File: src/rtl/conv_window_mac_if.sv
// conv_window_mac_if
//   Bundles the buffer-write, control and result signals of the convolution
//   multiply-accumulate stage.
//   master : testbench / upstream side (drives writes, start, pix_addr)
//   slave  : conv_window_mac side (drives busy, result, valid, err)
interface conv_window_mac_if #(
  parameter int DATA_W = 4,
  parameter int ACC_W  = 11
);
  logic              pix_we;
  logic [3:0]        pix_waddr;
  logic [DATA_W-1:0] pix_wdata;
  logic              k_we;
  logic [3:0]        k_waddr;
  logic [DATA_W-1:0] k_wdata;
  logic              start;
  logic [3:0]        pix_addr;
  logic              busy;
  logic [ACC_W-1:0]  result;
  logic              valid;
  logic              err;

  modport master (
    output pix_we, pix_waddr, pix_wdata, k_we, k_waddr, k_wdata, start, pix_addr,
    input  busy, result, valid, err
  );

  modport slave (
    input  pix_we, pix_waddr, pix_wdata, k_we, k_waddr, k_wdata, start, pix_addr,
    output busy, result, valid, err
  );
endinterface

File: src/rtl/conv_window_mac.sv
// conv_window_mac
//   Multiply-accumulate stage of the 4x4 image convolution datapath. Holds a
//   16-entry pixel buffer and a 9-entry kernel buffer, follows the upstream
//   window counter's address stream and accumulates the nine products of the
//   3x3 window at addresses 5,6,7,9,10,11,13,14,15 into one result.
// Ports:
//   CLK    : clock, rising edge
//   RESET  : asynchronous active-low reset
//   bus    : conv_window_mac_if.slave
//            pix_we/pix_waddr/pix_wdata : pixel buffer write (IDLE only)
//            k_we/k_waddr/k_wdata       : kernel buffer write (IDLE only, index 0..8)
//            start                      : request a window pass (sampled in IDLE)
//            pix_addr                   : upstream window address stream
//            busy                       : high in ARM and ACC
//            result                     : last completed sum, held
//            valid                      : one-cycle pulse when result updates
//            err                        : one-cycle pulse on an address-sequence violation
module conv_window_mac #(
  parameter int DATA_W = 4,
  parameter int ACC_W  = 11
) (
  input logic             CLK,
  input logic             RESET,
  conv_window_mac_if.slave bus
);

  localparam int PROD_W = 2 * DATA_W;

  localparam logic [1:0] ST_IDLE = 2'b00;
  localparam logic [1:0] ST_ARM  = 2'b01;
  localparam logic [1:0] ST_ACC  = 2'b10;

  logic [1:0]        state_r;
  logic [3:0]        tap_r;
  logic [ACC_W-1:0]  acc_r;
  logic [ACC_W-1:0]  result_r;
  logic              valid_r;
  logic              err_r;
  logic              busy_r;
  logic [DATA_W-1:0] pix_mem_r  [0:15];
  logic [DATA_W-1:0] kern_mem_r [0:8];

  logic [3:0]        exp_addr_s;
  logic              addr_hit_s;
  logic [PROD_W-1:0] prod_s;
  logic [ACC_W-1:0]  prod_ext_s;
  logic [ACC_W-1:0]  sum_s;

  // Window address expected for a given tap: row = tap/3, col = tap%3, both
  // offset by one into the 4x4 image, i.e. {row+1, col+1}.
  function automatic logic [3:0] tap_addr(input logic [3:0] tap);
    logic [3:0] a;
    case (tap)
      4'd0:    a = 4'd5;
      4'd1:    a = 4'd6;
      4'd2:    a = 4'd7;
      4'd3:    a = 4'd9;
      4'd4:    a = 4'd10;
      4'd5:    a = 4'd11;
      4'd6:    a = 4'd13;
      4'd7:    a = 4'd14;
      4'd8:    a = 4'd15;
      default: a = 4'd0;
    endcase
    return a;
  endfunction

  // Product of the addressed pixel and the current tap's weight. Only used
  // when pix_addr matches tap_r's address, so kern[tap_r] is the weight the
  // address itself maps to.
  always_comb begin
    exp_addr_s = tap_addr(tap_r);
    addr_hit_s = (bus.pix_addr == exp_addr_s);
    prod_s     = {{(PROD_W-DATA_W){1'b0}}, pix_mem_r[bus.pix_addr]} *
                 {{(PROD_W-DATA_W){1'b0}}, kern_mem_r[tap_r]};
    prod_ext_s = {{(ACC_W-PROD_W){1'b0}}, prod_s};
    sum_s      = acc_r + prod_ext_s;
  end

  // Pixel and kernel buffers; writes are accepted only while idle.
  always_ff @(posedge CLK or negedge RESET) begin
    if (!RESET) begin
      for (int i = 0; i < 16; i++) pix_mem_r[i] <= {DATA_W{1'b0}};
      for (int i = 0; i < 9; i++)  kern_mem_r[i] <= {DATA_W{1'b0}};
    end else begin
      if (state_r == ST_IDLE && bus.pix_we) begin
        pix_mem_r[bus.pix_waddr] <= bus.pix_wdata;
      end
      if (state_r == ST_IDLE && bus.k_we && bus.k_waddr <= 4'd8) begin
        kern_mem_r[bus.k_waddr] <= bus.k_wdata;
      end
    end
  end

  // Pass control FSM, accumulator and registered result/status outputs.
  always_ff @(posedge CLK or negedge RESET) begin
    if (!RESET) begin
      state_r  <= ST_IDLE;
      tap_r    <= 4'd0;
      acc_r    <= {ACC_W{1'b0}};
      result_r <= {ACC_W{1'b0}};
      valid_r  <= 1'b0;
      err_r    <= 1'b0;
      busy_r   <= 1'b0;
    end else begin
      valid_r <= 1'b0;
      err_r   <= 1'b0;
      case (state_r)
        ST_IDLE: begin
          if (bus.start) begin
            state_r <= ST_ARM;
            busy_r  <= 1'b1;
          end
        end
        ST_ARM: begin
          // Wait for the counter to reach the window origin; everything else
          // (including its post-reset 0) is skipped.
          if (bus.pix_addr == 4'd5) begin
            acc_r   <= prod_ext_s;
            tap_r   <= 4'd1;
            state_r <= ST_ACC;
          end
        end
        ST_ACC: begin
          if (addr_hit_s) begin
            if (tap_r == 4'd8) begin
              result_r <= sum_s;
              valid_r  <= 1'b1;
              acc_r    <= {ACC_W{1'b0}};
              tap_r    <= 4'd0;
              state_r  <= ST_IDLE;
              busy_r   <= 1'b0;
            end else begin
              acc_r <= sum_s;
              tap_r <= tap_r + 4'd1;
            end
          end else begin
            // Out-of-order address: drop the partial sum, keep old result.
            err_r   <= 1'b1;
            acc_r   <= {ACC_W{1'b0}};
            tap_r   <= 4'd0;
            state_r <= ST_IDLE;
            busy_r  <= 1'b0;
          end
        end
        default: begin
          acc_r   <= {ACC_W{1'b0}};
          tap_r   <= 4'd0;
          state_r <= ST_IDLE;
          busy_r  <= 1'b0;
        end
      endcase
    end
  end

  assign bus.busy   = busy_r;
  assign bus.result = result_r;
  assign bus.valid  = valid_r;
  assign bus.err    = err_r;

endmodule

File: src/flat_wrapper.sv
// flat-port wrapper written by rule: the top's interface ports become plain ports
module conv_window_mac_flat 
#(
  parameter int DATA_W = 4,
  parameter int ACC_W  = 11
)
  (CLK, RESET, bus_pix_we, bus_pix_waddr, bus_pix_wdata, bus_k_we, bus_k_waddr, bus_k_wdata, bus_start, bus_pix_addr, bus_busy, bus_result, bus_valid, bus_err);
  conv_window_mac_if #(.DATA_W(DATA_W), .ACC_W(ACC_W)) bus_i ();
  input logic CLK;
  input logic RESET;
  input wire logic [$bits(bus_i.pix_we)-1:0] bus_pix_we;
  input wire logic [$bits(bus_i.pix_waddr)-1:0] bus_pix_waddr;
  input wire logic [$bits(bus_i.pix_wdata)-1:0] bus_pix_wdata;
  input wire logic [$bits(bus_i.k_we)-1:0] bus_k_we;
  input wire logic [$bits(bus_i.k_waddr)-1:0] bus_k_waddr;
  input wire logic [$bits(bus_i.k_wdata)-1:0] bus_k_wdata;
  input wire logic [$bits(bus_i.start)-1:0] bus_start;
  input wire logic [$bits(bus_i.pix_addr)-1:0] bus_pix_addr;
  output wire logic [$bits(bus_i.busy)-1:0] bus_busy;
  output wire logic [$bits(bus_i.result)-1:0] bus_result;
  output wire logic [$bits(bus_i.valid)-1:0] bus_valid;
  output wire logic [$bits(bus_i.err)-1:0] bus_err;
  assign bus_i.pix_we = bus_pix_we;
  assign bus_i.pix_waddr = bus_pix_waddr;
  assign bus_i.pix_wdata = bus_pix_wdata;
  assign bus_i.k_we = bus_k_we;
  assign bus_i.k_waddr = bus_k_waddr;
  assign bus_i.k_wdata = bus_k_wdata;
  assign bus_i.start = bus_start;
  assign bus_i.pix_addr = bus_pix_addr;
  assign bus_busy = bus_i.busy;
  assign bus_result = bus_i.result;
  assign bus_valid = bus_i.valid;
  assign bus_err = bus_i.err;
  conv_window_mac #(.DATA_W(DATA_W), .ACC_W(ACC_W)) u_core (.CLK(CLK), .RESET(RESET), .bus(bus_i));
endmodule
File: config.mk
export PLATFORM = asap7
export DESIGN_NAME = conv_window_mac_flat
export DESIGN_NICKNAME = d
export VERILOG_FILES = /design/src/rtl/conv_window_mac_if.sv /design/src/rtl/conv_window_mac.sv /design/src/flat_wrapper.sv
export SDC_FILE = /design/constraint.sdc
export NUM_CORES = 1
export LEC_CHECK = 0
export ABC_CLOCK_PERIOD_IN_PS = 820
export BUFFER_PORTS_ARGS = -buffer_cell BUFx3_ASAP7_75t_R
export CELL_PAD_IN_SITES_DETAIL_PLACEMENT = 1
export CELL_PAD_IN_SITES_GLOBAL_PLACEMENT = 1
export CORE_MARGIN = 1
export CORE_UTILIZATION = 45
export CORNER = TC
export CTS_BUF_LIST = BUFx16f_ASAP7_75t_R
export CTS_CLUSTER_SIZE = 8
export DETAILED_ROUTE_END_ITERATION = 8
export GPL_TIMING_DRIVEN = 0
export PLACE_DENSITY_LB_ADDON = 0.1
export SLEW_MARGIN = 20
export SYNTH_ARGS = -nofsm -noshare
export SYNTH_HDL_FRONTEND = slang
export SYNTH_SLANG_ARGS = --single-unit
File: constraint.sdc
# times in ps, capacitances in fF
create_clock -name CLK -period 820 [get_ports CLK]
set_input_delay 82 -clock CLK [delete_from_list [all_inputs] [get_ports CLK]]
set_output_delay 82 -clock CLK [all_outputs]
set_load 2 [all_outputs]
==> metrics.md, run 1 <==
| Metric | Value |
|---|---|
| Area delta synth->final | `19.47%` |
| Crit-path leading delay family | `adder cells` |
| Global Route Usage Sum | `roughly a tenth` |
| Design Power | `917.1 µW` |
| H-Tree Depth | `4` |
| Worst-path clk slew | `around 15 ps` |
| Final hold vios | `0` |
| CP Class | `reg2reg` |
| M3 WL | `around 1.4 mm` |
| Yosys top cell area share | `42.56%` |
| Max-Slew Margin vs Limit | `60.72%` |
| Most frequent cells in the layout | `131 x DFFASRHQNx1, 131 x TIEHIx1, 105 x NAND2x1` |
| IO buf count | `29` |
| Die height | `18.10 µm` |
| Initial DRT Pass Iterations | `4` |
| Wl on M2 | `1.046 mm` |
| Seq/Total Area, Yosys | `42.56%` |
| Outcome | `finished, violations left` |
| Worst hold path class | `in2async` |
| CP arrival | `863 ps` |
| CP max FO | `7` |
| Failing checks | `setup timing` |
| Final ANT Viol Nets | `0` |
| TritonCTS Buffers | `17` |
| DIE WIDTH | `18.10 µm` |
| Die ar. | `327.7 µm²` |
| Min Tclk post-route | `821.8 ps` |
| Pleak | `110.7 nW` |
| 1st-iter DRT viols | `236` |
| Rows | `59` |
| Slowest stage cell, crit path | `FAx1` |
| Final wirelength | `approximately 2.6 mm` |
| Crit end category | `register` |
| Worst path most repeated cell | `FAx1` |
| Critical Path Start Type | `register` |
| Share of cells above drive strength 1 | `32.99%` |
| RSZ-0062 raised after global routing | `yes` |
| Vias in the first global route | `7,781` |
| CTS sink count | `131` |
| Synth Cell Area | `116.7 µm²` |
| Worst EP required | `861 ps` |
| Fin crit share | `100.2%` |
| Area contributors post-synth | `DFFASRHQNx1 43%, OA21x2 8.2%, NAND2x1 7.9%, AO21x1 7.2%, BUFx2 3.2%` |
| Diode count | `0` |
| Synth Area per Inst | `0.1362 µm²` |
| Hold Slack | `approximately 28 ps` |
| Max Slew Vio Count | `0` |
| Max VDD drop | `0.003271 V` |
| Drt wl/cell | `2.204 µm` |
| Vias | `about 8,200` |
| Setup Viol. Count Final | `1` |
| First-pass GRT wire length | `4.119 mm` |
| Routed vias/inst | `just under 7` |
| Layout Nets | `1,084` |
| Mapped Cells | `~860` |
| Fmax | `1.217 GHz` |
| M4 routed WL | `roughly 170 µm` |
| Root buf cell | `BUFx16f` |
| I/O pin total | `39` |
| Register bit total from synthesis | `131` |
| Power Dens Cells | `~6600 mW/mm²` |
| Largest net degree at the start of global routing | `57` |
| Critical Path Max Stage Delay | `70 ps` |
| Sum of negative setup slack | `-1.769 ps` |
| Final GP Congestion | `between 0.5 and 0.6` |
| Starting Density | `45.67%` |
| Skew final | `8.739 ps` |
| Post-DP HPWL | `between 1.5 and 2 mm` |
| Setup WS post-layout | `-1.769 ps` |
| Leading area contributor after synthesis | `DFFASRHQNx1` |
| WP buf/inv | `8` |
| Cell variety after synth | `37` |
| Synth Warn # | `1` |
| Max Cap Violations | `0` |
| Core area | `between 200 and 300 µm²` |
| Reg2reg setup slack | `-2 ps` |
| Tightest Pin Transition | `125.7 ps` |
| Gr ovfl total | `0` |
| Later-pin clock latency in the skew report | `63 ps` |
| CTS tree | `done` |
| Maximum root-to-sink buffer count | `2` |
| Post-route DRC | `0` |
-- stage by stage --
stage,cells,instance area (µm²),setup WS [ps],utilization (%)
floorplan,987,122.4,-0.07527,-
global placement,1134,128.4,-88.16,50.25
detailed placement,1136,129.3,-95.87,50.60
CTS,1180,139.1,-3.488,54.46
global route,1182,139.4,-28.30,54.56
finish,1182,139.4,-1.769,54.56
-- registers in the layout, summed over array words and instances, names as in the netlist --
register,count
u_core.state_r,2
u_core.kern_mem_r,36
u_core.bus.result,11
u_core.bus.err,1
u_core.tap_r,4
u_core.pix_mem_r,64
u_core.bus.busy,1
u_core.acc_r,11
u_core.bus.valid,1
-- layout make-up --
cell class	instances	area, µm²
clock inverters	15	3.178
clock buffers	17	5.453
tie cells	131	5.730
multi-input cells	582	58.83
plain buffers	57	4.432
well taps	118	3.441
repair buffers	47	4.899
inverters	84	3.776
flip-flops and latches	131	49.66
fillers	1813	116.1
-- cell usage after synthesis --
library cell / count
AND2x2: 41
AND3x1: 30
AND4x1: 7
AO21x1: 96
AO21x2: 1
AO221x1: 6
AO22x1: 5
AO32x1: 9
AOI211x1: 2
AOI21x1: 1
AOI22x1: 4
BUFx2: 52
BUFx3: 5
BUFx6f: 2
DFFASRHQNx1: 131
FAx1: 8
INVx1: 80
INVx2: 3
INVx3: 1
MAJx2: 10
NAND2x1: 105
NOR2x1: 40
OA211x2: 21
OA21x2: 94
OA22x2: 2
OA31x2: 1
OA33x2: 1
OAI21x1: 17
OAI22x1: 5
OR2x2: 15
OR3x1: 30
OR4x1: 5
OR5x1: 1
TIEHIx1: 1
XNOR2x1: 3
XNOR2x2: 14
XOR2x2: 8
-- path summary, 6_finish.rpt --
path / start / endpoint / cells after the start
worst min-delay path: RESET / u_core.pix_mem_r[63] / 1
worst min register to register: u_core.acc_r[9] / u_core.acc_r[9] / 1
min in group CLK: bus_start / u_core.state_r[0] / 2
worst max-delay path: u_core.tap_r[1] / u_core.acc_r[10] / 26
max in group asynchronous: RESET / u_core.kern_mem_r[19] / 3
worst max register to register: u_core.tap_r[1] / u_core.acc_r[10] / 26
-- cells by family after synthesis --
family                     after synthesis  share of synthesized area [%]
AOI/OAI and AO/OA                      265                          23.60
DFF                                    131                          42.56
other                                    1                        0.03749
buffers and inverters                  143                          7.085
adders and majority gates               18                          2.524
and+or+nand+nor                        274                          20.72
xor gates and xnor gates                25                          3.474
-- what timing repair did --
item	CTS	global route
endpoints found under the hold margin	0	0
cloned	0	0
resized for setup	3	2
setup buffers	13	4
pin swaps	5	6
hold buffers	0	0
setup endpoints to repair	6	4
-- power breakdown --
part	switching [mW]	internal (mW)	total, mW
combinational	0.199	0.217	0.416
sequential	0.0259	0.212	0.238
clock	0.109	0.154	0.263
total	0.334	0.583	0.917
-- metal layers --
| metal | up-vias | global-route usage, % | part of all wire, % |
|---|---|---|---|
| M1 | 3109 | - | - |
| M2 | 4758 | 23.39 | 40 |
| M3 | 306 | 21.10 | 52 |
| M4 | 34 | 2.096 | 6.5 |
| M5 | 0 | 2.117 | 1.4 |
| M6 | 0 | 0 | 0 |
| M7 | - | 0 | 0 |
(Power assumes the default switching activity.)
==> inputs of run 2 (changes only) <==
ABC_CLOCK_PERIOD_IN_PS = 827   (was 820)
clock period = 827 ps   (was 820 ps; I/O delays follow)
==> metrics.md, run 2 (same netlist as run 1, synthesis figures left out) <==
| Metric | Value |
|---|---|
| Outcome | `finished, violations left` |
| Failing checks | `setup timing` |
| Worst EP required | `863 ps (+2 ps)` |
| Max Slew Vio Count | `0 (unchanged)` |
| Worst-path clk slew | `13 ps (-2 ps)` |
| Root buf cell | `BUFx16f` |
| Setup Viol. Count Final | `2 (+1)` |
| Routed vias/inst | `6.999 (+0.80%)` |
| Worst r2r src | `u_core.tap_r[1]` |
| Max VDD drop | `0.002852 V (-13%)` |
| M4 routed WL | `173 µm (+1.8%)` |
| Die ar. | `327.7 µm² (unchanged)` |
| Initial DRT Pass Iterations | `4 (unchanged)` |
| Max FFs per register | `64 (unchanged)` |
| Post-route DRC | `0 (unchanged)` |
| R2R cell count | `26 (unchanged)` |
| Starting Density | `45.67% (unchanged)` |
| Max Cap Violations | `0 (unchanged)` |
| Rows | `59 (unchanged)` |
| Crit end category | `register` |
| M3 WL | `1.384 mm (+2.4%)` |
| Critical Path Start Type | `register` |
| Area delta synth->final | `19.22%` |
| Global Route Usage Sum | `9.895% (-0.095 points)` |
| Final GP Congestion | `0.5756 (-0.88%)` |
| H-Tree Depth | `4 (unchanged)` |
| Drt wl/cell | `2.211 µm (+0.34%)` |
| Slowest stage cell, crit path | `FAx1` |
| Layout fillers | `1,817 (+0.22%)` |
| TritonCTS Buffers | `17 (unchanged)` |
| Pleak | `111.8 nW (+1.0%)` |
| Skew final | `13.67 ps (+4.936 ps)` |
| Worst hold path class | `in2async` |
| Final wirelength | `2.616 mm (+0.42%)` |
| DIE WIDTH | `18.10 µm (unchanged)` |
| Power Dens Cells | `6518 mW/mm² (-0.92%)` |
| Tightest Pin Transition | `113.7 ps (-11.97 ps)` |
| Later-pin clock latency in the skew report | `67 ps (+4 ps)` |
| Vias in the first global route | `7,782 (+0.013%)` |
| Regs by FF count | `u_core.pix_mem_r (64), u_core.kern_mem_r (36)` |
| Min Tclk post-route | `835.8 ps (+14.01 ps)` |
| Fin crit share | `101.1% (+0.85 points)` |
| CP Class | `reg2reg` |
| Wl on M2 | `1.020 mm (-2.5%)` |
| Largest net degree at the start of global routing | `47 (-18%)` |
| Setup WS post-layout | `-8.784 ps (-7.015 ps)` |
| Largest register by flop count | `u_core.pix_mem_r` |
| Fmax | `1.196 GHz (-1.7%)` |
| Core area | `255.5 µm² (unchanged)` |
| IO buf count | `29 (unchanged)` |
| CP arrival | `872 ps (+9 ps)` |
| Worst path most repeated cell | `FAx1` |
| CTS sink count | `131 (unchanged)` |
| RSZ-0062 raised after global routing | `yes` |
| First-pass GRT wire length | `4.077 mm (-1.0%)` |
| Post-DP HPWL | `1.876 mm (-1.0%)` |
| Max-Slew Margin vs Limit | `64.47% (+3.7 points)` |
| Post-Place Worst Slack | `-101.8 ps (-5.923 ps)` |
| Final core occ | `54.45% (-0.11 points)` |
| CP max FO | `6 (-1)` |
| Final hold vios | `0 (unchanged)` |
| CTS tree | `done` |
| Share of cells above drive strength 1 | `33.15% (+0.16 points)` |
| Vias | `8,280 (+0.89%)` |
| Maximum root-to-sink buffer count | `2 (unchanged)` |
| Gr ovfl total | `0 (unchanged)` |
| Diode count | `0 (unchanged)` |
| CTS Hold Bufs | `0 (unchanged)` |
| Critical Path Max Stage Delay | `81 ps (+10 ps)` |
| Most frequent cells in the layout | `131 x DFFASRHQNx1, 131 x TIEHIx1, 104 x NAND2x1` |
| Final ANT Viol Nets | `0 (unchanged)` |
| 1st-iter DRT viols | `158 (-33%)` |
| RR Endpoint | `u_core.acc_r[10]` |
| Layout Nets | `1,085 (+0.092%)` |
| Reg2reg setup slack | `-9 ps (-7 ps)` |
| Die height | `18.10 µm (unchanged)` |
| I/O pin total | `39 (unchanged)` |
[run 2: changes by cell type in the layout (fill, tap and decap cells not counted)]
cell | previous run | this run
BUFx6f | 3 | 8
BUFx3 | 46 | 43
CKINVDCx6p67 | 4 | 0
INVx5 | 1 | 2
BUFx4f | 2 | 0
NAND2x2 | 0 | 1
INVx3 | 2 | 3
CKINVDCx5p33 | 3 | 4
BUFx12f | 0 | 1
INVx2 | 6 | 7
NAND2x1 | 105 | 104
[run 2: area by class of cell]
| cell class | instances | area [µm²] | share of cell area (%) |
|---|---|---|---|
| multi-input combinational | 582 | 58.89 | 42.33 |
| sequential | 131 | 49.66 | 35.70 |
| tie | 131 | 5.730 | 4.119 |
| clock buffer | 17 | 5.453 | 3.920 |
| timing repair buffer | 48 | 5.161 | 3.710 |
| buffer | 57 | 4.666 | 3.354 |
| inverter | 84 | 3.776 | 2.715 |
| tap | 118 | 3.441 | 2.474 |
| clock inverter | 15 | 2.333 | 1.677 |
[run 2: worst max-delay path, delay by kind of cell (launching register included)]
kind / cells / cell delay, ps
fa+ha+maj: 7 / 269
buf+inv: 8 / 148
flops: 1 / 59
xor+xnor: 2 / 72
compound gates: 6 / 170
simple gates: 3 / 87
[run 2: metrics by stage]
| step | power (mW) | hold slack [ps] | cells | cell area, µm² | TNS [ps] |
|---|---|---|---|---|---|
| after CTS | 0.9013 | 29.06 | 1181 | 138.8 | -7.833 |
| final | 0.9067 | 26.77 | 1183 | 139.1 | -10.69 |
| after global placement | 0.6205 | 68.73 | 1134 | 128.4 | -348.8 |
| after floorplan | 0.5826 | 61.54 | 987 | 122.4 | 0 |
| after detailed placement | 0.6254 | 70.07 | 1136 | 129.3 | -400.5 |
| after global routing | 0.9349 | 29.44 | 1183 | 139.1 | -58.32 |
[run 2: where the power goes]
part | switching [mW] | internal (mW) | leakage (nW)
sequential | 0.0259 | 0.210 | 24.8
clock | 0.103 | 0.151 | 10.5
combinational | 0.199 | 0.219 | 76.5
[run 2: worst max path at each step]
stage,from,endpoint,slack [ps],cells past startpoint
final,u_core.tap_r[1],u_core.acc_r[10],-9,26
after global placement,bus_pix_addr[0],u_core.acc_r[10],-94,26
after CTS,u_core.tap_r[1],u_core.acc_r[10],-7,27
after detailed placement,bus_pix_addr[0],u_core.acc_r[10],-102,26
after global routing,u_core.tap_r[1],u_core.acc_r[10],-32,26
after floorplan,u_core.tap_r[1],u_core.acc_r[10],1,25
[run 2: layer usage]
metal / track usage (%) / share of wire, % / up-vias
M7: 0 / 0 / -
M6: 0 / 0 / 0
M5: 1.856 / 1.4 / 0
M4: 1.975 / 6.6 / 34
M3: 21.05 / 53 / 351
M2: 23.32 / 39 / 4783
M1: - / - / 3112
[run 2: timing repair]
action                                  in CTS  in global routing
pin swaps                                    8                  5
resized for setup                            8                  3
endpoints found under the setup margin       7                  3
setup buffers                               13                  4
==> inputs of run 3 (changes only) <==
TNS_END_PERCENT = 10   (was unset)
==> metrics.md, run 3 (same netlist as run 1, synthesis figures left out) <==
| Metric | Value |
|---|---|
| CP Class | `reg2reg` |
| Area after DPL | `129.3 µm² (unchanged)` |
| Setup Viol. Count Final | `1 (-1)` |
| Failing checks | `setup timing` |
| Diode count | `0 (unchanged)` |
| Post-DP HPWL | `1.876 mm (unchanged)` |
| Final wirelength | `2.610 mm (-0.23%)` |
| Layout Nets | `1,083 (-0.18%)` |
| M3 WL | `1.378 mm (-0.43%)` |
| TritonCTS Buffers | `17 (unchanged)` |
| Routed vias/inst | `6.966 (-0.47%)` |
| Final ANT Viol Nets | `0 (unchanged)` |
| Global Route Usage Sum | `9.895% (unchanged)` |
| Power share of the combinational group | `45.8% (-0.2 points)` |
| First-pass GRT wire length | `4.077 mm (unchanged)` |
| Highest routed metal layer | `M5` |
| Fin crit share | `100.8% (-0.25 points)` |
| RSZ-0062 raised after global routing | `yes` |
| Worst path most repeated cell | `FAx1` |
| Setup WS post-layout | `-6.728 ps (+2.056 ps)` |
| Rows | `59 (unchanged)` |
| Gr ovfl total | `0 (unchanged)` |
| Max Cap Violations | `0 (unchanged)` |
| Tightest Pin Transition | `114.4 ps (+0.7248 ps)` |
| Crit end category | `register` |
| Final hold vios | `0 (unchanged)` |
| Max VDD drop | `0.002842 V (-0.34%)` |
| I/O pin total | `39 (unchanged)` |
| M4 routed WL | `186 µm (+7.5%)` |
| Largest net degree at the start of global routing | `47 (unchanged)` |
| Drt wl/cell | `2.210 µm (about the same)` |
| Vias in the first global route | `7,782 (unchanged)` |
| Final Cell Area | `138.9 µm² (-0.13%)` |
| Root buf cell | `BUFx16f` |
| CP arrival | `870 ps (-2 ps)` |
| Power Dens Cells | `6499 mW/mm² (-0.30%)` |
| Die ar. | `327.7 µm² (unchanged)` |
| Crit path from | `u_core.tap_r[1]` |
| Wl on M2 | `1.007 mm (-1.3%)` |
| CTS tree | `done` |
| Reg2reg setup slack | `-7 ps (+2 ps)` |
| Max FFs per register | `64 (unchanged)` |
| Crit-path leading delay family | `adder cells` |
| Core area | `255.5 µm² (unchanged)` |
| Switching pwr | `326.1 µW (-0.33%)` |
| Worst r2r src | `u_core.tap_r[1]` |
| Later-pin clock latency in the skew report | `65 ps (-2 ps)` |
| Regs by FF count | `u_core.pix_mem_r (64), u_core.kern_mem_r (36)` |
| Share of cells above drive strength 1 | `33.02% (-0.13 points)` |
| Final GP Congestion | `0.5756 (unchanged)` |
| Hold Slack | `28.41 ps (+1.638 ps)` |
| Pleak | `111.5 nW (-0.29%)` |
| Most frequent cells in the layout | `131 x DFFASRHQNx1, 131 x TIEHIx1, 104 x NAND2x1` |
| Vias | `8,227 (-0.64%)` |
| Slowest stage cell, crit path | `FAx1` |
| Sw Ratio | `36.12% (about the same)` |
| Initial DRT Pass Iterations | `4 (unchanged)` |
| DIE WIDTH | `18.10 µm (unchanged)` |
| Area delta synth->final | `19.07%` |
| Skew final | `11.28 ps (-2.394 ps)` |
| Maximum root-to-sink buffer count | `2 (unchanged)` |
| WP buf/inv | `8 (unchanged)` |
| H-Tree Depth | `4 (unchanged)` |
| Post-route DRC | `0 (unchanged)` |
| Max-Slew Margin vs Limit | `64.24% (-0.23 points)` |
| Worst hold path class | `in2async` |
| Clock power share | `28.1% (about the same)` |
| CP max FO | `6 (unchanged)` |
| Critical Path Max Stage Delay | `81 ps (about the same)` |
| Worst EP required | `864 ps (about the same)` |
| Outcome | `finished, violations left` |
| 1st-iter DRT viols | `147 (-7.0%)` |
| CTS sink count | `131 (unchanged)` |
| Worst-path clk slew | `13 ps (about the same)` |
| Starting Density | `45.67% (unchanged)` |
| Max Slew Vio Count | `0 (unchanged)` |
| IO buf count | `29 (unchanged)` |
| Largest register by flop count | `u_core.pix_mem_r` |
| Sequential share of power | `26.1% (about the same)` |
| Min Tclk post-route | `833.7 ps (-2.056 ps)` |
| Die height | `18.10 µm (unchanged)` |
| Design internal power | `576.6 µW (-0.47%)` |
| CTS Hold Bufs | `0 (unchanged)` |
| Critical Path Start Type | `register` |
| Fmax | `1.199 GHz (+0.25%)` |
==> run 3: stage by stage <==
step           cells  utilization [%]  setup slack [ps]  power (mW)  TNS (ps)
3_5_place_dp    1136            50.60            -101.8      0.6254    -400.5
4_1_cts         1181            54.34            -6.702      0.9013    -6.733
3_3_place_gp    1134            50.24            -93.87      0.6205    -348.8
5_1_grt         1181            54.38            -31.73      0.9311    -60.40
2_1_floorplan    987                -            0.9787      0.5826         0
6_report        1181            54.38            -6.728      0.9029    -6.728
==> run 3: final timing paths <==
check / end / cells after the start
min in group CLK: u_core.pix_mem_r[31] / 2
worst min register to register: u_core.acc_r[9] / 1
worst max register to register: u_core.acc_r[10] / 26
worst min-delay path: u_core.kern_mem_r[9] / 1
max in group asynchronous: u_core.pix_mem_r[47] / 3
worst max-delay path: u_core.acc_r[10] / 26
==> run 3: power by group through the flow <==
stage,Clock [mW],Combinational [mW],Sequential [mW]
4_1_cts,0.255,0.410,0.236
2_1_floorplan,0,0.347,0.235
6_report,0.254,0.413,0.236
5_1_grt,0.262,0.431,0.238
3_5_place_dp,0,0.387,0.239
3_3_place_gp,0,0.381,0.239
==> run 3: final cells by class <==
class                      instances  area (µm²)
sequential                       131       49.66
tap                              118       3.441
buffer                            57       4.666
clock buffer                      17       5.453
fill                            1816       116.6
clock inverter                    15       2.333
tie                              131       5.730
inverter                          84       3.776
timing repair buffer              46       4.986
multi-input combinational        582       58.89
==> run 3: timing repair <==
item | in CTS | in global routing
setup endpoints to repair | 7 | 3
gates cloned | 0 | 0
pin swaps | 7 | 4
gates resized for setup | 8 | 3
hold endpoints to repair | 0 | 0
setup buffers | 13 | 2
==> run 3: metal layers <==
metal	GRT usage, %	vias up
M7	0	-
M6	0	0
M5	1.856	0
M4	1.975	38
M3	21.05	339
M2	23.32	4742
M1	-	3108
